This design was run with modified .lib files in place of the original ASAP7 PDK's. Gate delays, capacitances and power were changed (see the excerpt below), so these are not the results of the original ASAP7. The PDK's .lef, .gds and wire RC files are unchanged.

`src/rtl/mem_access_pkg.sv`:
```
// Shared definitions for the UART memory-access protocol (host and responder).
// Holds opcodes, frame lengths, the host FSM state type, the captured command
// payload, and the frame byte selector used by the host.
package mem_access_pkg;

  localparam int unsigned ADDR_W       = 16;
  localparam int unsigned DATA_W       = 32;
  localparam int unsigned WR_FRAME_LEN = 8;
  localparam int unsigned RD_FRAME_LEN = 5;

  localparam logic [7:0] OP_WRITE = 8'h0F;
  localparam logic [7:0] OP_READ  = 8'hFF;

  typedef enum logic [2:0] {
    ST_IDLE,
    ST_LOAD,
    ST_WAIT_TX,
    ST_RECV,
    ST_FIN
  } state_e;

  // Captured command; addresses are already word-aligned.
  typedef struct packed {
    logic              rw;
    logic [ADDR_W-1:0] addr;
    logic [ADDR_W-1:0] end_addr;
    logic [3:0]        we;
    logic [DATA_W-1:0] wdata;
  } cmd_t;

  // Byte at position idx of the frame for cmd (write: 8 bytes, read: 5 bytes).
  function automatic logic [7:0] frame_byte(input cmd_t cmd, input logic [2:0] idx);
    logic [7:0] b;
    b = 8'h00;
    if (cmd.rw) begin
      case (idx)
        3'd0:    b = OP_READ;
        3'd1:    b = cmd.end_addr[7:0];
        3'd2:    b = cmd.end_addr[15:8];
        3'd3:    b = cmd.addr[7:0];
        3'd4:    b = cmd.addr[15:8];
        default: b = 8'h00;
      endcase
    end else begin
      case (idx)
        3'd0:    b = OP_WRITE;
        3'd1:    b = cmd.addr[7:0];
        3'd2:    b = cmd.addr[15:8];
        3'd3:    b = {4'h0, cmd.we};
        3'd4:    b = cmd.wdata[7:0];
        3'd5:    b = cmd.wdata[15:8];
        3'd6:    b = cmd.wdata[23:16];
        default: b = cmd.wdata[31:24];
      endcase
    end
    return b;
  endfunction

endpackage

```
`src/rtl/rsp_word_assembler.sv`:
```
// Collects read-response bytes (LSB first) into 32-bit words.
// Ports: clk, rst (sync, active-high), clr (hold empty), byte_valid/byte_data
// (incoming byte), word_valid_c/word_c (combinational: this byte completes a word).
module rsp_word_assembler
  import mem_access_pkg::*;
(
  input  logic              clk,
  input  logic              rst,
  input  logic              clr,
  input  logic              byte_valid,
  input  logic [7:0]        byte_data,
  output logic              word_valid_c,
  output logic [DATA_W-1:0] word_c
);

  logic [DATA_W-1:0] shift_q;
  logic [1:0]        cnt_q;

  // New byte enters at the top so the first byte ends up in bits [7:0].
  assign word_c       = {byte_data, shift_q[DATA_W-1:8]};
  assign word_valid_c = byte_valid && (cnt_q == 2'd3);

  always_ff @(posedge clk) begin
    if (rst || clr) begin
      shift_q <= '0;
      cnt_q   <= '0;
    end else if (byte_valid) begin
      shift_q <= word_c;
      cnt_q   <= cnt_q + 2'd1;
    end
  end

endmodule

```
`src/rtl/mem_access_host.sv`:
```
// UART memory-access initiator: serializes write/read commands into byte frames
// and reassembles read-response bytes into addressed 32-bit words.
// Ports: cmd_* (valid/ready command in), tx_* (byte transmitter), rx_* (byte
// receiver), rsp_* (read words out), done/err (completion pulses). All outputs
// are registered; clk with synchronous active-high rst.
module mem_access_host
  import mem_access_pkg::*;
#(
  parameter int unsigned TIMEOUT_CYCLES = 1000000
) (
  input  logic              clk,
  input  logic              rst,
  input  logic              cmd_valid,
  output logic              cmd_ready,
  input  logic              cmd_rw,
  input  logic [ADDR_W-1:0] cmd_addr,
  input  logic [ADDR_W-1:0] cmd_end_addr,
  input  logic [3:0]        cmd_we,
  input  logic [DATA_W-1:0] cmd_wdata,
  output logic [7:0]        tx_data,
  output logic              tx_start,
  input  logic              tx_done,
  input  logic [7:0]        rx_data,
  input  logic              rx_valid,
  output logic              rsp_valid,
  output logic [DATA_W-1:0] rsp_data,
  output logic [ADDR_W-1:0] rsp_addr,
  output logic              rsp_last,
  output logic              done,
  output logic              err
);

  localparam int unsigned TMO_W = (TIMEOUT_CYCLES > 2) ? $clog2(TIMEOUT_CYCLES) : 1;

  state_e            state_q, state_d;
  cmd_t              cmd_q, cmd_d;
  logic [2:0]        idx_q, idx_d;
  logic [ADDR_W-1:0] cur_addr_q, cur_addr_d;
  logic [TMO_W-1:0]  tmo_q, tmo_d;

  logic              cmd_ready_d, tx_start_d, rsp_valid_d, rsp_last_d, done_d, err_d;
  logic [7:0]        tx_data_d;
  logic [DATA_W-1:0] rsp_data_d;
  logic [ADDR_W-1:0] rsp_addr_d;

  logic [ADDR_W-1:0] start_al, end_al;
  logic              tmo_hit, last_byte, in_recv;
  logic              word_valid_c;
  logic [DATA_W-1:0] word_c;

  assign start_al  = {cmd_addr[ADDR_W-1:2], 2'b00};
  assign end_al    = {cmd_end_addr[ADDR_W-1:2], 2'b00};
  assign tmo_hit   = (tmo_q == TMO_W'(TIMEOUT_CYCLES - 1));
  assign last_byte = (idx_q == (cmd_q.rw ? 3'(RD_FRAME_LEN - 1) : 3'(WR_FRAME_LEN - 1)));
  assign in_recv   = (state_q == ST_RECV);

  // Assembler is held empty outside RECV, so stray bytes and partial words vanish.
  rsp_word_assembler u_asm (
    .clk          (clk),
    .rst          (rst),
    .clr          (!in_recv),
    .byte_valid   (rx_valid && in_recv),
    .byte_data    (rx_data),
    .word_valid_c (word_valid_c),
    .word_c       (word_c)
  );

  // Next-state and next-output logic.
  always_comb begin
    state_d     = state_q;
    cmd_d       = cmd_q;
    idx_d       = idx_q;
    cur_addr_d  = cur_addr_q;
    tx_data_d   = tx_data;
    tx_start_d  = 1'b0;
    rsp_valid_d = 1'b0;
    rsp_data_d  = rsp_data;
    rsp_addr_d  = rsp_addr;
    rsp_last_d  = 1'b0;
    done_d      = 1'b0;
    err_d       = 1'b0;

    case (state_q)
      ST_IDLE: begin
        if (cmd_valid && cmd_ready) begin
          if (cmd_rw && (end_al < start_al)) begin
            err_d = 1'b1;
          end else begin
            cmd_d      = '{rw: cmd_rw, addr: start_al, end_addr: end_al,
                           we: cmd_we, wdata: cmd_wdata};
            cur_addr_d = start_al;
            idx_d      = 3'd0;
            state_d    = ST_LOAD;
          end
        end
      end
      ST_LOAD: begin
        tx_data_d  = frame_byte(cmd_q, idx_q);
        tx_start_d = 1'b1;
        state_d    = ST_WAIT_TX;
      end
      ST_WAIT_TX: begin
        if (tx_done) begin
          if (last_byte) begin
            state_d = cmd_q.rw ? ST_RECV : ST_FIN;
          end else begin
            idx_d   = idx_q + 3'd1;
            state_d = ST_LOAD;
          end
        end else if (tmo_hit) begin
          err_d   = 1'b1;
          state_d = ST_IDLE;
        end
      end
      ST_RECV: begin
        if (word_valid_c) begin
          rsp_valid_d = 1'b1;
          rsp_data_d  = word_c;
          rsp_addr_d  = cur_addr_q;
          cur_addr_d  = cur_addr_q + ADDR_W'(4);
          // Last word is the one at end_addr; start <= end is guaranteed here.
          if (cur_addr_q == cmd_q.end_addr) begin
            rsp_last_d = 1'b1;
            done_d     = 1'b1;
            state_d    = ST_IDLE;
          end
        end else if (!rx_valid && tmo_hit) begin
          err_d   = 1'b1;
          state_d = ST_IDLE;
        end
      end
      ST_FIN: begin
        done_d  = 1'b1;
        state_d = ST_IDLE;
      end
      default: state_d = ST_IDLE;
    endcase

    // Ready stays low through the done/err cycle itself.
    cmd_ready_d = (state_d == ST_IDLE) && !done_d && !err_d;
    tmo_d = ((state_d != state_q) || tx_done || rx_valid) ? '0 : tmo_q + TMO_W'(1);
  end

  // State and output registers.
  always_ff @(posedge clk) begin
    if (rst) begin
      state_q    <= ST_IDLE;
      cmd_q      <= '0;
      idx_q      <= '0;
      cur_addr_q <= '0;
      tmo_q      <= '0;
      cmd_ready  <= 1'b0;
      tx_data    <= '0;
      tx_start   <= 1'b0;
      rsp_valid  <= 1'b0;
      rsp_data   <= '0;
      rsp_addr   <= '0;
      rsp_last   <= 1'b0;
      done       <= 1'b0;
      err        <= 1'b0;
    end else begin
      state_q    <= state_d;
      cmd_q      <= cmd_d;
      idx_q      <= idx_d;
      cur_addr_q <= cur_addr_d;
      tmo_q      <= tmo_d;
      cmd_ready  <= cmd_ready_d;
      tx_data    <= tx_data_d;
      tx_start   <= tx_start_d;
      rsp_valid  <= rsp_valid_d;
      rsp_data   <= rsp_data_d;
      rsp_addr   <= rsp_addr_d;
      rsp_last   <= rsp_last_d;
      done       <= done_d;
      err        <= err_d;
    end
  end

endmodule
```
`config.mk`:
```
export PLATFORM = asap7
export DESIGN_NAME = mem_access_host
export DESIGN_NICKNAME = d
export VERILOG_FILES = /design/src/rtl/mem_access_pkg.sv /design/src/rtl/rsp_word_assembler.sv /design/src/rtl/mem_access_host.sv
export SDC_FILE = /design/constraint.sdc
export NUM_CORES = 1
export LEC_CHECK = 0
export BC_NLDM_LIB_FILES = /design/modified/asap7sc7p5t_AO_RVT_FF_nldm_211120.lib /design/modified/asap7sc7p5t_INVBUF_RVT_FF_nldm_220122.lib /design/modified/asap7sc7p5t_OA_RVT_FF_nldm_211120.lib /design/modified/asap7sc7p5t_SIMPLE_RVT_FF_nldm_211120.lib /design/modified/asap7sc7p5t_SEQ_RVT_FF_nldm_220123.lib
export BUFFER_PORTS_ARGS = -buffer_cell BUFx4_ASAP7_75t_R
export CELL_PAD_IN_SITES_DETAIL_PLACEMENT = 1
export CELL_PAD_IN_SITES_GLOBAL_PLACEMENT = 1
export CORE_UTILIZATION = 27
export CORNER = BC
export CTS_BUF_LIST = BUFx8_ASAP7_75t_R
export DETAILED_ROUTE_END_ITERATION = 16
export GPL_ROUTABILITY_DRIVEN = 0
export PLACE_DENSITY = 0.61
export SLEW_MARGIN = 20
export SYNTH_ARGS = -nofsm -noshare
export SYNTH_HDL_FRONTEND = slang
export SYNTH_SLANG_ARGS = --single-unit
```
`constraint.sdc`:
```
# times in ps, capacitances in fF
create_clock -name clk -period 217 [get_ports clk]
set_input_delay 10.85 -clock clk [delete_from_list [all_inputs] [get_ports clk]]
set_output_delay 10.85 -clock clk [all_outputs]
set_load 2 [all_outputs]
```
`asap7_excerpts/config.mk`:
```
# Excerpt of asap7/config.mk
# A value set with ?= is a default, which the design's own settings replace.
export DONT_USE_CELLS          = *x1p*_ASAP7* *xp*_ASAP7*
export DONT_USE_CELLS          += SDF* ICG*
export PLACE_DENSITY ?= 0.60
export MIN_ROUTING_LAYER       ?= M2
export MIN_CLK_ROUTING_LAYER   ?= M4
export MAX_ROUTING_LAYER       ?= M7
```
`asap7_excerpts/tech.lef`:
```
# Excerpt of asap7/lef/asap7_tech_1x_201209.lef
LAYER M1
  TYPE ROUTING ;
  DIRECTION VERTICAL ;
  PITCH 0.036 ;
  WIDTH 0.018 ;
END M1
LAYER M2
  TYPE ROUTING ;
  DIRECTION HORIZONTAL ;
  WIDTH 0.018 ;
  PITCH 0.045 0.036 ;
END M2
LAYER M3
  TYPE ROUTING ;
  DIRECTION VERTICAL ;
  PITCH 0.036 ;
  WIDTH 0.018 ;
END M3
LAYER M4
  TYPE ROUTING ;
  DIRECTION HORIZONTAL ;
  PITCH 0.048 ;
  WIDTH 0.024 ;
END M4
LAYER M5
  TYPE ROUTING ;
  DIRECTION VERTICAL ;
  PITCH 0.048 ;
  WIDTH 0.024 ;
END M5
LAYER M6
  TYPE ROUTING ;
  DIRECTION HORIZONTAL ;
  PITCH 0.064 ;
  WIDTH 0.032 ;
END M6
LAYER M7
  TYPE ROUTING ;
  DIRECTION VERTICAL ;
  PITCH 0.064 ;
  WIDTH 0.032 ;
  TYPE ROUTING ;
  DIRECTION VERTICAL ;
END M7
# Excerpt of asap7/lef/asap7sc7p5t_28_R_1x_220121a.lef
SITE asap7sc7p5t
  CLASS CORE ;
  SIZE 0.054 BY 0.270 ;
END asap7sc7p5t
```
`asap7_excerpts/setRC.tcl`:
```
# Excerpt of asap7/setRC.tcl
# kohm/um and fF/um, for estimates until the routed wires are extracted.
set_layer_rc -layer M2 -resistance 4.62311E-02 -capacitance 1.84542E-01
set_layer_rc -layer M3 -resistance 3.63251E-02 -capacitance 1.53955E-01
set_layer_rc -layer M4 -resistance 2.03083E-02 -capacitance 1.89434E-01
set_layer_rc -layer M5 -resistance 1.93005E-02 -capacitance 1.71593E-01
set_layer_rc -layer M6 -resistance 1.18619E-02 -capacitance 1.76146E-01
set_layer_rc -layer M7 -resistance 1.25311E-02 -capacitance 1.47030E-01
set_wire_rc -signal -resistance 3.23151E-02 -capacitance 1.73323E-01
set_wire_rc -clock -resistance 5.13971E-02 -capacitance 1.44549E-01
```
`asap7_excerpts/modified/cells.lib`:
```
/* Modified .lib (not the original ASAP7 values) */
/* Excerpt of the modified library that the flow read. It holds, for a selection of cell families,
   the type with the most total area after synthesis of the first run. Some cells of the worst setup
   path after synthesis of the first run are included. Some of that path's arcs have their delay
   table, with only the index points near the path's slews and loads. Further tables are examples,
   with their first few index points only. All files have the units and conditions of the first.
   Everything else is left out. */
/* /design/modified/asap7sc7p5t_AO_RVT_FF_nldm_211120.lib (modified) */
library (asap7sc7p5t_AO_RVT_FF_nldm_211120) {
  delay_model : table_lookup;
  capacitive_load_unit (1,ff);
  leakage_power_unit : "1pW";
  time_unit : "1ps";
  voltage_unit : "1V";
  input_threshold_pct_fall : 50;
  input_threshold_pct_rise : 50;
  nom_voltage : 0.77;
  output_threshold_pct_fall : 50;
  output_threshold_pct_rise : 50;
  slew_lower_threshold_pct_fall : 10;
  slew_lower_threshold_pct_rise : 10;
  slew_upper_threshold_pct_fall : 90;
  slew_upper_threshold_pct_rise : 90;
  lu_table_template (delay_template_7x7_x1) {
    variable_1 : input_net_transition;
    variable_2 : total_output_net_capacitance;
  }
  cell (AO21x1_ASAP7_75t_R) {
    area : 0.08748;
    leakage_power () {
      value : 82.8353;
    }
    pin (Y) {
      direction : output;
      function : "(A1 * A2) + (B)";
      timing () {
        related_pin : "A1";
        timing_sense : positive_unate;
        timing_type : combinational;
        cell_rise (delay_template_7x7_x1) {
          index_1 ("5, 10");
          index_2 ("0.72, 1.44");
          values ( \
            "11.075, 13.118", \
            "11.8635, 13.91" \
          );
        }
      }
    }
    pin (A1) {
      direction : input;
      capacitance : 0.669609;
    }
    pin (A2) {
      direction : input;
      capacitance : 0.684907;
    }
    pin (B) {
      direction : input;
      capacitance : 0.68522;
    }
  }
}
/* /design/modified/asap7sc7p5t_INVBUF_RVT_FF_nldm_220122.lib (modified) */
library (asap7sc7p5t_INVBUF_RVT_FF_nldm_211120) {
  lu_table_template (delay_template_7x7_x1) {
    variable_1 : input_net_transition;
    variable_2 : total_output_net_capacitance;
  }
  cell (BUFx2_ASAP7_75t_R) {
    area : 0.0729;
    leakage_power () {
      value : 77.411;
    }
    pin (Y) {
      direction : output;
      function : "A";
      timing () {
        related_pin : "A";
        timing_sense : positive_unate;
        timing_type : combinational;
        cell_rise (delay_template_7x7_x1) {
          index_1 ("5, 10");
          index_2 ("1.44, 2.88");
          values ( \
            "13.7313, 16.206", \
            "15.3813, 17.8496" \
          );
        }
      }
    }
    pin (A) {
      direction : input;
      capacitance : 0.588583;
    }
  }
  cell (INVx1_ASAP7_75t_R) {
    area : 0.04374;
    leakage_power () {
      value : 57.0784;
    }
    pin (Y) {
      direction : output;
      function : "!A";
      timing () {
        related_pin : "A";
        timing_sense : negative_unate;
        timing_type : combinational;
        cell_rise (delay_template_7x7_x1) {
          index_1 ("5, 10, 20");
          index_2 ("0.72, 1.44");
          values ( \
            "3.80956, 5.2581", \
            "4.89367, 6.49158", \
            "6.42789, 8.5504" \
          );
        }
      }
    }
    pin (A) {
      direction : input;
      capacitance : 0.779436;
    }
  }
}
/* /design/modified/asap7sc7p5t_OA_RVT_FF_nldm_211120.lib (modified) */
library (asap7sc7p5t_OA_RVT_FF_nldm_211120) {
  lu_table_template (delay_template_7x7_x1) {
    variable_1 : input_net_transition;
    variable_2 : total_output_net_capacitance;
  }
  power_lut_template (power_template_7x7_x1) {
    variable_1 : input_transition_time;
    variable_2 : total_output_net_capacitance;
  }
  cell (OA211x2_ASAP7_75t_R) {
    area : 0.11664;
    leakage_power () {
      value : 184.582;
    }
    pin (Y) {
      direction : output;
      function : "(A1 * B * C) + (A2 * B * C)";
      timing () {
        related_pin : "A1";
        timing_sense : positive_unate;
        timing_type : combinational;
        cell_rise (delay_template_7x7_x1) {
          index_1 ("5, 10");
          index_2 ("1.44, 2.88");
          values ( \
            "21.8757, 25.1352", \
            "23.4799, 26.6313" \
          );
        }
      }
      internal_power () {
        related_pin : "C";
        when : "(!A1 * A2 * B)";
        rise_power (power_template_7x7_x1) {
          index_1 ("5, 10");
          index_2 ("1.44, 2.88");
          values ( \
            "0.220103, 0.225857", \
            "0.218061, 0.223621" \
          );
        }
      }
    }
    pin (A1) {
      direction : input;
      capacitance : 0.627753;
    }
    pin (A2) {
      direction : input;
      capacitance : 0.661686;
    }
    pin (B) {
      direction : input;
      capacitance : 0.50694;
    }
    pin (C) {
      direction : input;
      capacitance : 0.518823;
    }
  }
}
/* /design/modified/asap7sc7p5t_SIMPLE_RVT_FF_nldm_211120.lib (modified) */
library (asap7sc7p5t_SIMPLE_RVT_FF_nldm_250407) {
  lu_table_template (delay_template_7x7) {
    variable_1 : input_net_transition;
    variable_2 : total_output_net_capacitance;
  }
  power_lut_template (power_template_7x7) {
    variable_1 : input_transition_time;
    variable_2 : total_output_net_capacitance;
  }
  cell (AND2x2_ASAP7_75t_R) {
    area : 0.08748;
    cell_leakage_power : 133.429;
    leakage_power () {
      value : 133.429;
    }
    pin (Y) {
      direction : output;
      function : "(A * B)";
      timing () {
        related_pin : "B";
        timing_sense : positive_unate;
        timing_type : combinational;
        cell_rise (delay_template_7x7) {
          index_1 ("5, 10, 20");
          index_2 ("1.44, 2.88");
          values ( \
            "9.31366, 10.921", \
            "10.2447, 11.8451", \
            "11.9514, 13.5508" \
          );
        }
      }
    }
    pin (A) {
      direction : input;
      capacitance : 0.706909;
    }
    pin (B) {
      direction : input;
      capacitance : 0.721264;
    }
  }
  cell (MAJx2_ASAP7_75t_R) {
    area : 0.13122;
    cell_leakage_power : 168.126;
    leakage_power () {
      value : 168.126;
    }
    pin (Y) {
      direction : output;
      function : "(A * B) + (A * C) + (B * C)";
      timing () {
        related_pin : "A";
        timing_sense : positive_unate;
        timing_type : combinational;
        cell_rise (delay_template_7x7) {
          index_1 ("5, 10");
          index_2 ("1.44, 2.88, 5.76");
          values ( \
            "14.7363, 17.0162, 20.9165", \
            "16.0171, 18.2934, 22.1842" \
          );
        }
      }
    }
    pin (A) {
      direction : input;
      capacitance : 0.587479;
    }
    pin (B) {
      direction : input;
      capacitance : 1.11312;
    }
    pin (C) {
      direction : input;
      capacitance : 0.958583;
    }
  }
  cell (NAND2x1_ASAP7_75t_R) {
    area : 0.08748;
    cell_leakage_power : 80.3251;
    leakage_power () {
      value : 80.3251;
    }
    pin (Y) {
      direction : output;
      function : "(!A) + (!B)";
      timing () {
        related_pin : "A";
        timing_sense : negative_unate;
        timing_type : combinational;
        cell_rise (delay_template_7x7) {
          index_1 ("5, 10, 20");
          index_2 ("0.72, 1.44");
          values ( \
            "5.66111, 7.12276", \
            "6.85761, 8.32799", \
            "8.97484, 10.7244" \
          );
        }
      }
    }
    pin (A) {
      direction : input;
      capacitance : 1.07898;
    }
    pin (B) {
      direction : input;
      capacitance : 1.08055;
    }
  }
  cell (NOR2x1_ASAP7_75t_R) {
    area : 0.08748;
    cell_leakage_power : 63.3046;
    leakage_power () {
      value : 63.3046;
    }
    pin (Y) {
      direction : output;
      function : "(!A * !B)";
      timing () {
        related_pin : "A";
        timing_sense : negative_unate;
        timing_type : combinational;
        cell_rise (delay_template_7x7) {
          index_1 ("5, 10, 20");
          index_2 ("0.72, 1.44");
          values ( \
            "4.66781, 5.96741", \
            "5.50625, 6.84733", \
            "6.58643, 8.18536" \
          );
        }
      }
    }
    pin (A) {
      direction : input;
      capacitance : 1.3618;
    }
    pin (B) {
      direction : input;
      capacitance : 1.38024;
    }
  }
  cell (OR3x1_ASAP7_75t_R) {
    area : 0.08748;
    cell_leakage_power : 99.0171;
    leakage_power () {
      value : 99.0171;
    }
    pin (Y) {
      direction : output;
      function : "(A) + (B) + (C)";
      internal_power () {
        related_pin : "C";
        rise_power (power_template_7x7) {
          index_1 ("5, 10, 20");
          index_2 ("0.72, 1.44");
          values ( \
            "0.245503, 0.253537", \
            "0.239391, 0.245779", \
            "0.233658, 0.239371" \
          );
        }
      }
    }
    pin (A) {
      direction : input;
      capacitance : 0.889025;
    }
    pin (B) {
      direction : input;
      capacitance : 0.833934;
    }
    pin (C) {
      direction : input;
      capacitance : 0.878924;
    }
  }
  cell (OR4x1_ASAP7_75t_R) {
    area : 0.10206;
    pin (Y) {
      direction : output;
      function : "(A) + (B) + (C) + (D)";
      timing () {
        related_pin : "D";
        timing_sense : positive_unate;
        timing_type : combinational;
        cell_fall (delay_template_7x7) {
          index_1 ("10, 20, 40");
          index_2 ("1.44, 2.88, 5.76");
          values ( \
            "19.8206, 23.018, 28.4056", \
            "20.8502, 24.0475, 29.4252", \
            "22.5079, 25.7513, 31.1749" \
          );
        }
      }
    }
    pin (A) {
      direction : input;
      capacitance : 0.893425;
    }
    pin (B) {
      direction : input;
      capacitance : 0.834557;
    }
    pin (C) {
      direction : input;
      capacitance : 0.832774;
    }
    pin (D) {
      direction : input;
      capacitance : 0.857402;
    }
  }
  cell (OR5x1_ASAP7_75t_R) {
    area : 0.11664;
    pin (Y) {
      direction : output;
      function : "(A) + (B) + (C) + (D) + (E)";
      timing () {
        related_pin : "A";
        timing_sense : positive_unate;
        timing_type : combinational;
        cell_fall (delay_template_7x7) {
          index_1 ("20, 40");
          index_2 ("2.88, 5.76");
          values ( \
            "24.9225, 30.7032", \
            "28.3716, 34.1491" \
          );
        }
      }
      timing () {
        related_pin : "E";
        timing_sense : positive_unate;
        timing_type : combinational;
        cell_fall (delay_template_7x7) {
          index_1 ("10, 20, 40");
          index_2 ("2.88, 5.76");
          values ( \
            "27.658, 33.4343", \
            "28.6438, 34.4115", \
            "30.2743, 36.0635" \
          );
        }
      }
    }
    pin (A) {
      direction : input;
      capacitance : 0.771582;
    }
    pin (B) {
      direction : input;
      capacitance : 0.71057;
    }
    pin (C) {
      direction : input;
      capacitance : 0.707845;
    }
    pin (D) {
      direction : input;
      capacitance : 0.708397;
    }
    pin (E) {
      direction : input;
      capacitance : 0.763843;
    }
  }
  cell (TIELOx1_ASAP7_75t_R) {
    area : 0.04374;
    cell_leakage_power : 2.65974;
    leakage_power () {
      value : 2.65974;
    }
    pin (L) {
      direction : output;
      function : "0";
    }
  }
  cell (XOR2x2_ASAP7_75t_R) {
    area : 0.16038;
    cell_leakage_power : 182.955;
    leakage_power () {
      value : 182.955;
    }
    pin (Y) {
      direction : output;
      function : "(A * !B) + (!A * B)";
      timing () {
        related_pin : "B";
        timing_sense : non_unate;
        timing_type : combinational;
        cell_rise (delay_template_7x7) {
          index_1 ("5, 10, 20, 40");
          index_2 ("1.44, 2.88");
          values ( \
            "17.5797, 19.5171", \
            "18.7902, 20.7332", \
            "20.9807, 22.922", \
            "24.258, 26.1907" \
          );
        }
      }
    }
    pin (A) {
      direction : input;
      capacitance : 1.16512;
    }
    pin (B) {
      direction : input;
      capacitance : 1.26564;
    }
  }
}
/* /design/modified/asap7sc7p5t_SEQ_RVT_FF_nldm_220123.lib (modified) */
library (asap7sc7p5t_SEQ_RVT_FF_nldm_220123) {
  lu_table_template (delay_template_7x7) {
    variable_1 : input_net_transition;
    variable_2 : total_output_net_capacitance;
  }
  power_lut_template (passive_power_template_7x1) {
    variable_1 : input_transition_time;
  }
  cell (DFFHQNx1_ASAP7_75t_R) {
    area : 0.2916;
    leakage_power () {
      value : 198.921;
    }
    pin (QN) {
      direction : output;
      function : "IQN";
      timing () {
        related_pin : "CLK";
        timing_sense : non_unate;
        timing_type : rising_edge;
        cell_fall (delay_template_7x7) {
          index_1 ("5, 10, 20");
          index_2 ("2.88, 5.76");
          values ( \
            "46.5534, 56.4766", \
            "48.2664, 58.1885", \
            "51.3015, 61.2268" \
          );
        }
      }
    }
    pin (CLK) {
      direction : input;
      capacitance : 0.600311;
      internal_power () {
        when : "(!D * !QN)";
        fall_power (passive_power_template_7x1) {
          index_1 ("5, 10, 20");
          values ( \
            "0.802932, 0.796451, 0.790682" \
          );
        }
      }
    }
    pin (D) {
      direction : input;
      capacitance : 0.714552;
    }
    ff (IQN,IQNN) {
      clocked_on : "CLK";
      next_state : "!D";
    }
  }
}
```
(results with the modified .lib)
After elaboration in Yosys (flattened, before gate mapping)
Index checks and enable logic that the tools add are counted.
{"block": "op_classes", "add_sub_neg": 4, "magnitude_cmp": 1, "n_eq_ne": 20, "muxes": 35, "n_bitwise": 2, "n_reduce_logical": 25}
{"op": "8-bit case mux with 7 select lines", "n": 1}
{"op": "16-bit 2-to-1 mux", "n": 3}
{"op": "8-bit case mux with 5 select lines", "n": 1}
{"op": "3-bit 2-to-1 mux", "n": 13}
{"op": "16-bit case mux with 2 select lines", "n": 1}
{"op": "20-bit by 1-bit adder with 20-bit output, second input constant", "n": 1}
{"op": "20-bit == test, second input constant", "n": 1}
{"op": "16-bit by 3-bit adder with 16-bit output, second input constant", "n": 1}
{"op": "16-bit == test", "n": 1}
{"op": "16-bit less-than comparator", "n": 1}
{"op": "3-bit by 2-bit == test with 1-bit output, second input constant", "n": 4}
{"op": "3-bit == test, second input constant", "n": 4}
{"op": "3-bit case mux with 4 select lines", "n": 1}
{"op": "1-bit 2-to-1 mux", "n": 10}
{"op": "3-bit zero test", "n": 3}
{"op": "8-bit 2-to-1 mux", "n": 1}
{"op": "2-bit != test, second input constant", "n": 4}
{"op": "1-bit logical AND", "n": 7}
{"op": "3-bit by 1-bit == test with 1-bit output, second input constant", "n": 2}
{"op": "3-bit case mux with 2 select lines", "n": 1}
{"op": "5-bit AND reduction", "n": 1}
{"op": "1-bit zero test", "n": 4}
{"op": "4-bit AND reduction", "n": 1}
{"op": "2-bit nonzero test", "n": 2}
{"op": "other kinds (14)", "n": 18}
{"block": "word_totals", "register_bits": 203, "in_bits": 82, "output_inout_bits": 62, "elab_cells": 107}

Depth between registers and ports, before layout
Gate-level depths: netlist of the first run.
{"block": "logic_depth", "ltp_word": 9, "depth_mapped": 9, "depth_no_buf": 7}

Cells and area by module
Synthesis of the first run repeated with hierarchy kept, for this count alone.
{"block": "unflattened", "cells_unflattened": 1047, "hier_area_um2": 136.979}
{"module": "mem_access_host", "n_inst": 1, "cells_each": 924, "area_each_um2": 121.145}
{"module": "rsp_word_assembler", "n_inst": 1, "cells_each": 123, "area_each_um2": 15.834}

Worst setup path after synthesis of the first run
OpenSTA, ideal clock, no wires.
{"block": "synth_timing", "path_type": "flip-flop to flip-flop", "start": "register tmo_q[0]", "end": "register tmo_q[19]", "setup_time_ps": 16.6, "arrival_ps": 222.9, "required_time_ps": 200.4, "setup_slack_ps": -22.5, "stages_incl_launch_ff": 8, "n_path_buf": 0, "synth_period_minus_slack_ps": 239.5, "path_cell_list": "DFFHQNx1 > OR5x1 > OR4x1 > OR5x1 > OR5x1 > OR4x1 > XOR2x2 > AND2x2"}
{"block": "synth_between", "elab_chain_cells": 9, "word_cells_on_any_way": 12, "classes_between": "1 x add/sub; 2 x eq/ne; 5 x mux; 4 x reduce/logical"}
{"element": "from (decl)", "line_no": "mem_access_host.sv:39", "text": "logic [TMO_W-1:0] tmo_q, tmo_d;"}
{"element": "from (signal assigned)", "line_no": "mem_access_host.sv:166", "text": "tmo_q <= tmo_d;"}
{"element": "20-bit == test", "line_no": "mem_access_host.sv:53", "text": "assign tmo_hit = (tmo_q == TMO_W'(TIMEOUT_CYCLES - 1));"}
{"element": "1-bit logical AND", "line_no": "mem_access_host.sv:127", "text": "end else if (!rx_valid && tmo_hit) begin"}
{"element": "3-bit 2-to-1 mux", "line_no": "mem_access_host.sv:127"}
{"element": "3-bit 2-to-1 mux", "line_no": "mem_access_host.sv:116", "text": "if (word_valid_c) begin"}
{"element": "3-bit case mux with 4 select lines", "line_no": "mem_access_host.sv:83", "text": "case (state_q)"}
{"element": "3-bit != test", "line_no": "mem_access_host.sv:141", "text": "tmo_d = ((state_d != state_q) || tx_done || rx_valid) ? '0 : tmo_q + TMO_W'(1);"}
{"element": "1-bit logical OR (2 in a row)", "line_no": "mem_access_host.sv:141"}
{"element": "2-bit OR reduction (no source line)"}
Several ways; a longest one is shown, not always the timed one.
A chain may end at the register's enable or synchronous reset.

Final worst setup path of the first run
{"block": "layout_timing", "start": "register cur_addr_q[5]", "end": "register tmo_q[1]"}
{"block": "layout_between", "elab_chain_cells": 8}
{"element": "from (decl)", "line_no": "mem_access_host.sv:38", "text": "logic [ADDR_W-1:0] cur_addr_q, cur_addr_d;"}
{"element": "from (signal assigned)", "line_no": "mem_access_host.sv:165", "text": "cur_addr_q <= cur_addr_d;"}
{"element": "16-bit == test", "line_no": "mem_access_host.sv:122", "text": "if (cur_addr_q == cmd_q.end_addr) begin"}
{"element": "3-bit 2-to-1 mux", "line_no": "mem_access_host.sv:122"}
{"element": "3-bit 2-to-1 mux", "line_no": "mem_access_host.sv:116"}
{"element": "3-bit case mux with 4 select lines", "line_no": "mem_access_host.sv:83"}
{"element": "3-bit != test", "line_no": "mem_access_host.sv:141"}
{"element": "1-bit logical OR (2 in a row)", "line_no": "mem_access_host.sv:141"}
{"element": "2-bit OR reduction (no source line)"}
No other way between the ends.

Use of the excerpt's cells after synthesis of the first run
{"cell": "DFFHQNx1", "n": 191, "area_um2": 55.696}
{"cell": "OA211x2", "n": 162, "area_um2": 18.896}
{"cell": "OR3x1", "n": 125, "area_um2": 10.935}
{"cell": "INVx1", "n": 176, "area_um2": 7.698}
{"cell": "NAND2x1", "n": 75, "area_um2": 6.561}
{"cell": "BUFx2", "n": 89, "area_um2": 6.488}
{"cell": "AO21x1", "n": 35, "area_um2": 3.062}
{"cell": "AND2x2", "n": 27, "area_um2": 2.362}
{"cell": "XOR2x2", "n": 12, "area_um2": 1.925}
{"cell": "NOR2x1", "n": 21, "area_um2": 1.837}
{"cell": "OR4x1", "n": 17, "area_um2": 1.735}
{"cell": "OR5x1", "n": 8, "area_um2": 0.933}
{"cell": "MAJx2", "n": 1, "area_um2": 0.131}
{"cell": "TIELOx1", "n": 1, "area_um2": 0.044}
{"cell": "types not in the excerpt (20)", "n": 167, "area_um2": 20.456}
{"cell": "all cells", "n": 1107, "area_um2": 138.758}

Cell delays on the worst setup path before layout of the first run
OpenSTA, ideal clock, no wires.
{"block": "synth_path_start", "path_type": "flip-flop to flip-flop", "launch_clk_at_ps": 0.0}
{"cell": "DFFHQNx1", "pins": "CLK to QN", "edges": "rise to fall", "input_slew_ps": 0.0, "fanout": 5, "load_cap_fF": 4.94, "arc_delay_ps": 51.9}
{"cell": "OR5x1", "pins": "A to Y", "edges": "fall to fall", "input_slew_ps": 38.5, "fanout": 5, "load_cap_fF": 4.41, "arc_delay_ps": 31.2}
{"cell": "OR4x1", "pins": "D to Y", "edges": "fall to fall", "input_slew_ps": 20.5, "fanout": 5, "load_cap_fF": 4.25, "arc_delay_ps": 26.7}
{"cell": "OR5x1", "pins": "E to Y", "edges": "fall to fall", "input_slew_ps": 18.7, "fanout": 5, "load_cap_fF": 4.90, "arc_delay_ps": 32.6}
{"cell": "OR5x1", "pins": "E to Y", "edges": "fall to fall", "input_slew_ps": 22.1, "fanout": 5, "load_cap_fF": 4.35, "arc_delay_ps": 31.7}
{"cell": "OR4x1", "pins": "D to Y", "edges": "fall to fall", "input_slew_ps": 20.3, "fanout": 2, "load_cap_fF": 2.01, "arc_delay_ps": 22.1}
{"cell": "XOR2x2", "pins": "B to Y", "edges": "fall to rise", "input_slew_ps": 11.5, "fanout": 1, "load_cap_fF": 0.72, "arc_delay_ps": 18.1}
{"cell": "AND2x2", "pins": "B to Y", "edges": "rise to rise", "input_slew_ps": 5.2, "fanout": 1, "load_cap_fF": 0.71, "arc_delay_ps": 8.5}
{"block": "synth_path_end", "arrival_ps": 222.9, "required_time_ps": 200.4, "setup_slack_ps": -22.5}

(results with the modified .lib)
==> run_results.csv, run 1 <==
group,metric,value,unit
route,routedWlPerCell,2.545,um
cells_and_area,layout-drive-gt1-share,48.38,%
cts,clk_transition_reported_paths,20,ps
cells_and_area,layout_commonest_cell,"DFFHQNx1",
sta,fin_crit,227.6,ps
cts,root_buffer,"BUFx8",
sta,period_share,104.9,%
placed_design,place_hpwl,3.033,mm
sta,setup_ws,-10.63,ps
critical_path,cp.required,270,ps
critical_path,reg2reg_slack,-11,ps
die,die_area,608.6,um2
sta,maxSlewViolCount,0,
cts,clock_path_buffers,2,
die,start_util,27.37,%
die,die_w,24.67,um
critical_path,critPathKind,"register to register",
route,antenna_left,0,
cts,clk_latency,58,ps
critical_path,cp-end-kind,"register",
sta,setup_violations,22,
status,violations,"setup timing",
sta,worst_pin_slew,99.17,ps
sta,rsz0062_at_grt,"true",
route,drt-initial-drc-count,261,
critical_path,critPathMostFrequentCell,"OR4x1",
global_route,track_usage,8.041,%
critical_path,crit_start,"cur_addr_q[5]$_SDFFE_PP0P_",
global_route,gr-total-overflow,0,
global_route,grt_max_degree,41,
die,pin_count,144,
critical_path,r2r-end,"tmo_q[1]$_SDFF_PP0_",
sta,max_freq,4393,MHz
critical_path,crit_path_cell_trace,"XOR2x2 -> OR4x1 -> OR4x1 -> OA31x2 -> AO221x1 -> OA211x2 -> BUFx6f -> AND2x2",
placed_design,numPortBuffers,137,
critical_path,rr_worst_depth,8,
route,drc_errors,0,
sta,skew,4.894,ps
cells_and_area,fin_nets,1493,
cells_and_area,multi_input_area,68.89,um2
yosys,ys_seq_area_share,40.14,%
global_route,grt_pass1_wl,6.102,mm
yosys,netlist_instances,1107,
min_path,min_from,"rst",
yosys,syn_avg_cell_area,0.1253,um2
die,rows,83,
power,p_leak,159.0,nW
sta,report.final.hold_viol_count,0,
global_route,grt_pass1_vias,11000,
min_path,min_to,"state_q[2]$_SDFF_PP0_",
die,core-area,507.0,um2
critical_path,worst_path_largest_cell_delay,53,ps
cells_and_area,num-fill-cells,2920,
critical_path,crit_slowest_cell,"DFFHQNx1",
yosys,netlist_area,138.8,um2
die,chipHeight,24.67,um
min_path,whs_path_depth,4,
cells_and_area,final_cell_mix,"DFFHQNx1, INVx1, OA211x2",
route,m2_length,1.652,mm
critical_path,worstPathMaxFanout,9,
cells_and_area,seqCellArea,55.75,um2
cts,cts_tree,"done",
yosys,ys_async_sr_fraction,0,%
route,vias_per_cell,7.111,
route,firstDrtPassIters,4,
cts,cts_buffers,17,
sta,hold_slack,4.462,ps
route,wl_m4,246,um
cts,cts.sinks,191,
route,route.m3.wl,1.992,mm
yosys,ys_ff_latch,191,
route,vias,11310,
power,power.density,17910,nW/um2
critical_path,startpoint_type,"register",
cells_and_area,area_growth,28.33,%
route,route.top_layer_used,"M5",
yosys,yosys_warnings,1,
status,status,"finished with violations",
cells_and_area,final_util,35.12,%
min_path,hp-class,"input port to register",
critical_path,reg2reg_from,"cur_addr_q[5]$_SDFFE_PP0P_",
sta,slew-limit-headroom,69.01,%
power,vdd_drop_max,5053,uV
yosys,synth_cell_type_count,34,
run,max_cap_violations,0,
critical_path,arrival,281,ps
yosys,ys.flop_type,"DFFHQNx1",
cells_and_area,diodes,0,
route,wl,4.047,mm
cts,ctsHtreeMaxLevel,4,
-- power breakdown --
| group | internal (mW) | total, mW | switching (mW) |
|---|---|---|---|
| logic | 0.286 | 0.553 | 0.267 |
| registers | 1.54 | 1.59 | 0.0461 |
| clock network | 0.416 | 1.04 | 0.629 |
| total | 2.25 | 3.19 | 0.942 |
-- through the flow --
step                TNS [ps]  power, mW  std cells  area [um2]  setup WS [ps]
floorplan             -130.4      1.973       1108       139.1         -13.71
global placement       -1380      2.163       1480       166.3         -23.83
detailed placement     -1360      2.164       1480       166.3         -23.83
CTS                   -109.9      3.201       1586       177.5         -9.217
global route          -233.9      3.268       1590       178.1         -13.71
finish                -165.1      3.188       1590       178.1         -10.63
-- flip-flops by register name, summed over array words and instances, names as in the netlist, 2 cells and up --
signal,count
tmo_q,20
rsp_addr,14
rsp_data,32
u_asm.shift_q,24
cmd_q,65
idx_q,3
tx_data,8
cur_addr_q,14
state_q,3
u_asm.cnt_q,2
-- synth_stat cells, types with 4 or more instances --
cell type,instances,area (um2)
AOI221x1,10,2.041
OA21x2,30,3.062
OAI21x1,12,1.400
AO221x1,16,2.333
AO22x1,9,1.181
NAND2x1,75,6.561
AO21x1,35,3.062
NOR2x1,21,1.837
AND2x2,27,2.362
OR2x2,22,1.925
AND3x1,23,2.012
OA211x2,162,18.90
OR4x1,17,1.735
OR5x1,8,0.9331
BUFx2,89,6.488
XOR2x2,12,1.925
OA22x2,10,1.458
AND4x1,4,0.4082
AOI21x1,7,0.8165
DFFHQNx1,191,55.70
OAI22x1,7,1.021
OR3x1,125,10.94
INVx1,176,7.698
-- final cells by class --
type                    count  area share, %
multi-input cells         649          38.69
flip-flops and latches    191          31.31
repair buffers            374          19.67
inverters                 176          4.331
well taps                 166          2.718
clock buffers              17          1.670
clock inverters            15          1.564
tie cells                   2        0.04913
-- per-layer routing --
metal  vias up  GRT usage (%)
M1        4462              -
M2        6271          17.79
M3         468          16.41
M4         106          2.422
M5           0          2.506
M6           0              0
M7           -              0
-- worst max path at each step --
stage,slack (ps),depth (start not counted),to
2_1_floorplan,-14,7,tmo_q[19]$_SDFF_PP0_
3_5_place_dp,-24,10,cmd_q[60]$_SDFFE_PP0P_
6_report,-11,8,tmo_q[1]$_SDFF_PP0_
5_1_grt,-14,8,tmo_q[1]$_SDFF_PP0_
4_1_cts,-9,8,tmo_q[19]$_SDFF_PP0_
3_3_place_gp,-24,10,cmd_q[60]$_SDFFE_PP0P_
-- cells by family after synthesis --
kind of cell             Yosys count  share of synthesized area, %
AND/OR/NAND/NOR                  324                         20.86
AO/OA/AOI/OAI                    309                         26.86
buffers and inverters            266                         10.29
flip-flops                       191                         40.14
XOR/XNOR                          15                         1.734
adder cells (fa/ha/maj)            1                       0.09457
other                              1                       0.03152
-- what timing repair did --
action | 4_1_cts | 5_1_grt
endpoints found under the setup margin | 23 | 32
endpoints found under the hold margin | 84 | 0
hold buffers | 72 | 0
setup buffers | 2 | 2
gates cloned | 0 | 2
gates resized for setup | 1 | 6
pin swaps | 3 | 3
-- critical path, delay by kind of cell (launching register included) --
family                 cells  cell delay, ps
AO/OA/AOI/OAI              3              78
XOR/XNOR                   1              19
buffers and inverters      1              21
flip-flops                 1              53
AND/OR/NAND/NOR            3              48
Note: power is estimated with default switching activity, not from simulation.
==> run 2, diff against run 1 <==
--- a/config.mk
+++ b/config.mk
@@ -9,12 +9,12 @@
 export BUFFER_PORTS_ARGS = -buffer_cell BUFx4_ASAP7_75t_R
 export CELL_PAD_IN_SITES_DETAIL_PLACEMENT = 1
 export CELL_PAD_IN_SITES_GLOBAL_PLACEMENT = 1
-export CORE_UTILIZATION = 27
+export CORE_UTILIZATION = 42
 export CORNER = BC
 export CTS_BUF_LIST = BUFx8_ASAP7_75t_R
 export DETAILED_ROUTE_END_ITERATION = 16
 export GPL_ROUTABILITY_DRIVEN = 0
-export PLACE_DENSITY = 0.61
+export PLACE_DENSITY = 0.84
 export SLEW_MARGIN = 20
 export SYNTH_ARGS = -nofsm -noshare
 export SYNTH_HDL_FRONTEND = slang
(results with the modified .lib)
==> run_results.csv, run 2 (synthesis gave the netlist of run 1 again) <==
group,metric,value,unit
status,status,"finished with violations",
status,violations,"setup timing",
placed_design,pre_cts_ws,-30.24,ps
sta,setup_ws,-8.208,ps
run,max_cap_violations,0,
min_path,hp-class,"input port to register",
sta,skew,4.752,ps
sta,report.final.hold_viol_count,0,
route,wl,3.707,mm
sta,period_share,103.8,%
critical_path,reg2reg_slack,-8,ps
cells_and_area,final_area,175.7,um2
die,chipHeight,20.18,um
die,start_util,42.28,%
power,p_sw_share,28.54,%
placed_design,numPortBuffers,137,
global_route,gr-total-overflow,0,
cells_and_area,largest_reg_flops,65,
power,vdd_drop_max,6877,uV
cells_and_area,layout-drive-gt1-share,47.59,%
route,vias,11390,
sta,maxSlewViolCount,0,
cts,ctsHtreeMaxLevel,4,
placed_design,place_hpwl,2.715,mm
cells_and_area,top_regs,"cmd_q x65, rsp_data x32, u_asm.shift_q x24",
route,route.m3.wl,1.881,mm
route,route.top_layer_used,"M5",
critical_path,critPathKind,"register to register",
cells_and_area,diodes,0,
route,routedWlPerCell,2.398,um
cells_and_area,area_growth,26.63,%
route,firstDrtPassIters,4,
cells_and_area,stdcell_count,1546,
cts,clock_path_buffers,2,
placed_design,place_area,165.2,um2
route,drt-initial-drc-count,329,
sta,fin_crit,225.2,ps
sta,rsz0062_at_grt,"true",
cts,cts.sinks,191,
route,vias_per_cell,7.365,
cells_and_area,layout_commonest_cell,"DFFHQNx1",
global_route,grt_pass1_wl,5.727,mm
sta,max_freq,4440,MHz
power,p_switching,0.9055,mW
cells_and_area,seqCellArea,55.74,um2
critical_path,cp.required,268,ps
die,core-area,328.2,um2
power,sequentialPowerShare,50.2,%
critical_path,cp-end-kind,"register",
cts,cts_buffers,17,
cells_and_area,final_cell_mix,"DFFHQNx1, INVx1, OA211x2",
cells_and_area,fin_nets,1481,
cells_and_area,multi_input_area,68.86,um2
placed_design,dp.cells,1445,
cells_and_area,final_util,53.53,%
global_route,track_usage,11.04,%
cts,clk_transition_reported_paths,18,ps
cells_and_area,num-fill-cells,2247,
die,rows,67,
cts,clk_latency,56,ps
critical_path,startpoint_type,"register",
power,p_leak,157.3,nW
route,drc_errors,0,
critical_path,worstPathMaxFanout,12,
cts,root_buffer,"BUFx8",
route,antenna_left,0,
global_route,grt_pass1_vias,10960,
die,pin_count,144,
route,m2_length,1.347,mm
sta,slew-limit-headroom,68.39,%
power,combinationalPowerShare,17.6,%
cts,cts_tree,"done",
sta,setup_violations,15,
power,p_clk_share,32.2,%
power,p_int,2.267,mW
die,die_area,407.1,um2
sta,worst_pin_slew,101.2,ps
cells_and_area,largest-register,"cmd_q",
route,wl_m4,341,um
global_route,grt_max_degree,44,
die,die_w,20.18,um
power,power.density,18050,nW/um2
critical_path,arrival,276,ps
## run 2: cell count changes in the layout (fill, tap and decap cells not counted), moves of 2 or more
cell          previous run  this run
BUFx3                  142       136
INVx1                  175       177
CKINVDCx5p33             5         2
INVx2                    1         3
BUFx2                   72        65
BUFx6f                  21        24
INVx4                    5         0
## run 2: cell type report
class / instances / share of cell area, %
Timing Repair Buffer: 362 / 19.42
Inverter: 176 / 4.390
Tap cell: 134 / 2.224
Clock buffer: 18 / 1.792
Tie cell: 2 / 0.04979
Multi-Input combinational cell: 649 / 39.19
Sequential cell: 191 / 31.72
Clock inverter: 14 / 1.212
## run 2: worst paths after layout
kind,end,startpoint,cells past startpoint
max,tmo_q[14]$_SDFF_PP0_,cur_addr_q[4]$_SDFFE_PP0P_,8
min,cur_addr_q[15]$_SDFFE_PP0P_,cmd_addr[15],4
max reg2reg,tmo_q[14]$_SDFF_PP0_,cur_addr_q[4]$_SDFFE_PP0P_,8
min reg2reg,tmo_q[4]$_SDFF_PP0_,tmo_q[4]$_SDFF_PP0_,2
## run 2: what timing repair did
item	4_1_cts	5_1_grt
hold buffers	65	0
gates resized for setup	2	2
endpoints found under the hold margin	75	0
setup buffers	4	0
pin swaps	1	2
endpoints found under the setup margin	20	24
## run 2: power groups by stage
stage               Sequential (mW)  Clock, mW  Combinational [mW]
floorplan                      1.64          0               0.334
CTS                            1.59       1.03               0.555
detailed placement             1.65          0               0.519
finish                         1.59       1.02               0.558
global placement               1.65          0               0.514
global route                   1.59       1.07               0.577
## run 2: metrics by stage
stage | power (mW) | hold slack (ps) | TNS [ps]
6_report | 3.172 | 1.794 | -63.21
5_1_grt | 3.239 | 1.436 | -129.5
4_1_cts | 3.174 | 0.1316 | -61.31
2_1_floorplan | 1.973 | 19.08 | -130.4
3_3_place_gp | 2.160 | 37.97 | -1524
3_5_place_dp | 2.165 | 37.99 | -1693
## run 2: worst max-delay path, cell delays in order, from the launching register on
cell	delay, ps
DFFHQNx2	52
XOR2x2	17
AO221x1	20
OR4x1	20
OA31x2	22
AO221x1	20
OA211x2	33
BUFx6f	20
AND2x2	12
## run 2: routing by layer
metal / GRT usage [%] / vias to the layer above
M4: 3.097 / 116
M7: 0 / -
M3: 23.25 / 595
M2: 24.08 / 6237
M6: 0 / 0
M5: 3.162 / 0
M1: - / 4438
==> run 3, diff against run 2 <==
--- a/config.mk
+++ b/config.mk
@@ -9,12 +9,12 @@
 export BUFFER_PORTS_ARGS = -buffer_cell BUFx4_ASAP7_75t_R
 export CELL_PAD_IN_SITES_DETAIL_PLACEMENT = 1
 export CELL_PAD_IN_SITES_GLOBAL_PLACEMENT = 1
-export CORE_UTILIZATION = 42
+export CORE_UTILIZATION = 47
 export CORNER = BC
 export CTS_BUF_LIST = BUFx8_ASAP7_75t_R
 export DETAILED_ROUTE_END_ITERATION = 16
 export GPL_ROUTABILITY_DRIVEN = 0
-export PLACE_DENSITY = 0.84
+export PLACE_DENSITY = 0.89
 export SLEW_MARGIN = 20
 export SYNTH_ARGS = -nofsm -noshare
 export SYNTH_HDL_FRONTEND = slang
==> constraint.sdc (replaced) <==
# times in ps, capacitances in fF
create_clock -name clk -period 241 [get_ports clk]
set_input_delay 12.05 -clock clk [delete_from_list [all_inputs] [get_ports clk]]
set_output_delay 12.05 -clock clk [all_outputs]
set_load 2 [all_outputs]
(results with the modified .lib)
==> run_results.csv, run 3 (synthesis gave the netlist of run 1 again) <==
group,metric,value,unit
route,vias_per_cell,7.844,
route,drt-initial-drc-count,355,
route,routedWlPerCell,2.674,um
global_route,grt_pass1_vias,10860,
sta,period_share,99.45,%
sta,setup_violations,0,
cts,cts_tree,"done",
critical_path,startpoint_type,"register",
sta,rsz0062_at_grt,"false",
route,m2_length,1.420,mm
power,vdd_drop_max,6245,uV
route,firstDrtPassIters,4,
sta,slew-limit-headroom,68.82,%
cells_and_area,final_util,59.00,%
die,pin_count,144,
sta,setup_ws,1.319,ps
cells_and_area,fin_nets,1430,
global_route,grt_pass1_wl,6.000,mm
global_route,gr-total-overflow,0,
critical_path,worstPathMaxFanout,14,
critical_path,cp.required,293,ps
placed_design,numPortBuffers,137,
route,vias,11660,
global_route,track_usage,12.96,%
cts,clk_latency,58,ps
die,start_util,47.65,%
placed_design,pre_cts_ws,2.539,ps
cts,ctsHtreeMaxLevel,4,
cells_and_area,top_regs,"cmd_q x65, rsp_data x32, u_asm.shift_q x24",
placed_design,place_hpwl,2.685,mm
cells_and_area,layout-drive-gt1-share,45.55,%
die,rows,63,
critical_path,critPathKind,"register to register",
sta,report.final.hold_viol_count,0,
sta,maxSlewViolCount,0,
sta,max_freq,4172,MHz
die,die_area,367.9,um2
power,power.density,16910,nW/um2
cells_and_area,area_growth,23.81,%
critical_path,arrival,292,ps
route,antenna_left,0,
sta,setup_tns,0,ps
die,chipHeight,19.18,um
sta,fin_crit,239.7,ps
die,core-area,291.2,um2
cells_and_area,final_cell_mix,"DFFHQNx1, INVx1, OA211x2",
cells_and_area,largest_reg_flops,65,
status,status,"finished, final reports clean",
cells_and_area,layout_commonest_cell,"DFFHQNx1",
sta,skew,5.996,ps
cts,clock_path_buffers,2,
route,route.m3.wl,2.076,mm
sta,worst_pin_slew,99.79,ps
min_path,hp-class,"input port to register",
cts,cts.sinks,191,
cts,cts_buffers,17,
route,wl_m4,385,um
cells_and_area,largest-register,"cmd_q",
cts,root_buffer,"BUFx8",
cts,clk_transition_reported_paths,19,ps
power,p_leak,152.0,nW
run,max_cap_violations,0,
cells_and_area,diodes,0,
critical_path,cp-end-kind,"register",
route,wl,3.976,mm
die,die_w,19.18,um
route,drc_errors,0,
global_route,grt_max_degree,46,
## run 3: what timing repair did
action                                 4_1_cts  5_1_grt
resized for setup                            0        2
endpoints found under the hold margin       84        2
setup endpoints to repair                    0        1
setup buffers                                0        1
hold buffers                                85        2
## run 3: worst paths after layout
path	slack (ps)	cells after the start	to	startpoint
min	2	3	cmd_q[65]$_SDFFE_PP0P_	cmd_addr[13]
max	1	8	tmo_q[0]$_SDFF_PP0_	cur_addr_q[5]$_SDFFE_PP0P_
min reg2reg	44	1	tx_data[1]$_SDFFE_PP0P_	tx_data[1]$_SDFFE_PP0P_
max reg2reg	1	8	tmo_q[0]$_SDFF_PP0_	cur_addr_q[5]$_SDFFE_PP0P_
## run 3: layer usage
| layer | vias up | GRT usage, % | share of wire (%) |
|---|---|---|---|
| M1 | 4336 | - | - |
| M2 | 6403 | 28.87 | 36 |
| M3 | 812 | 28.30 | 52 |
| M4 | 113 | 2.904 | 9.7 |
| M5 | 0 | 2.501 | 2.3 |
| M6 | 0 | 0 | 0 |
| M7 | - | 0 | 0 |
## run 3: power by group
group / internal (mW) / leakage [nW] / switching (mW)
Combinational: 0.233 / 105 / 0.238
Sequential: 1.39 / 41.5 / 0.0446
Clock: 0.390 / 5.28 / 0.611
Total: 2.01 / 152 / 0.894
## run 3: per-stage QoR
| step | power [mW] | area [um2] | std cells | hold WS [ps] |
|---|---|---|---|---|
| 3_3_place_gp | 1.906 | 158.5 | 1367 | 41.87 |
| 3_5_place_dp | 1.911 | 158.5 | 1367 | 41.65 |
| 4_1_cts | 2.896 | 171.5 | 1484 | 0.3775 |
| 5_1_grt | 2.952 | 171.8 | 1487 | 0.03615 |
| 6_report | 2.906 | 171.8 | 1487 | 2.495 |
| 2_1_floorplan | 1.773 | 138.8 | 1108 | 20.28 |
## run 3: layout make-up
| type | instances | area (um2) |
|---|---|---|
| Tie cell | 2 | 0.08748 |
| Multi-Input combinational cell | 649 | 68.83 |
| Tap cell | 126 | 3.674 |
| Clock buffer | 17 | 2.974 |
| Sequential cell | 191 | 55.71 |
| Clock inverter | 15 | 3.820 |
| Timing Repair Buffer | 311 | 28.99 |
| Inverter | 176 | 7.713 |
| Fill cell | 2069 | 119.4 |
## run 3: critical path, stage by stage, from the launching register on
cell	delay [ps]
DFFHQNx1	61
XOR2x2	22
OR4x1	18
OR4x1	21
OA31x2	22
AO221x1	21
OA211x2	33
BUFx6f	21
AND2x2	11
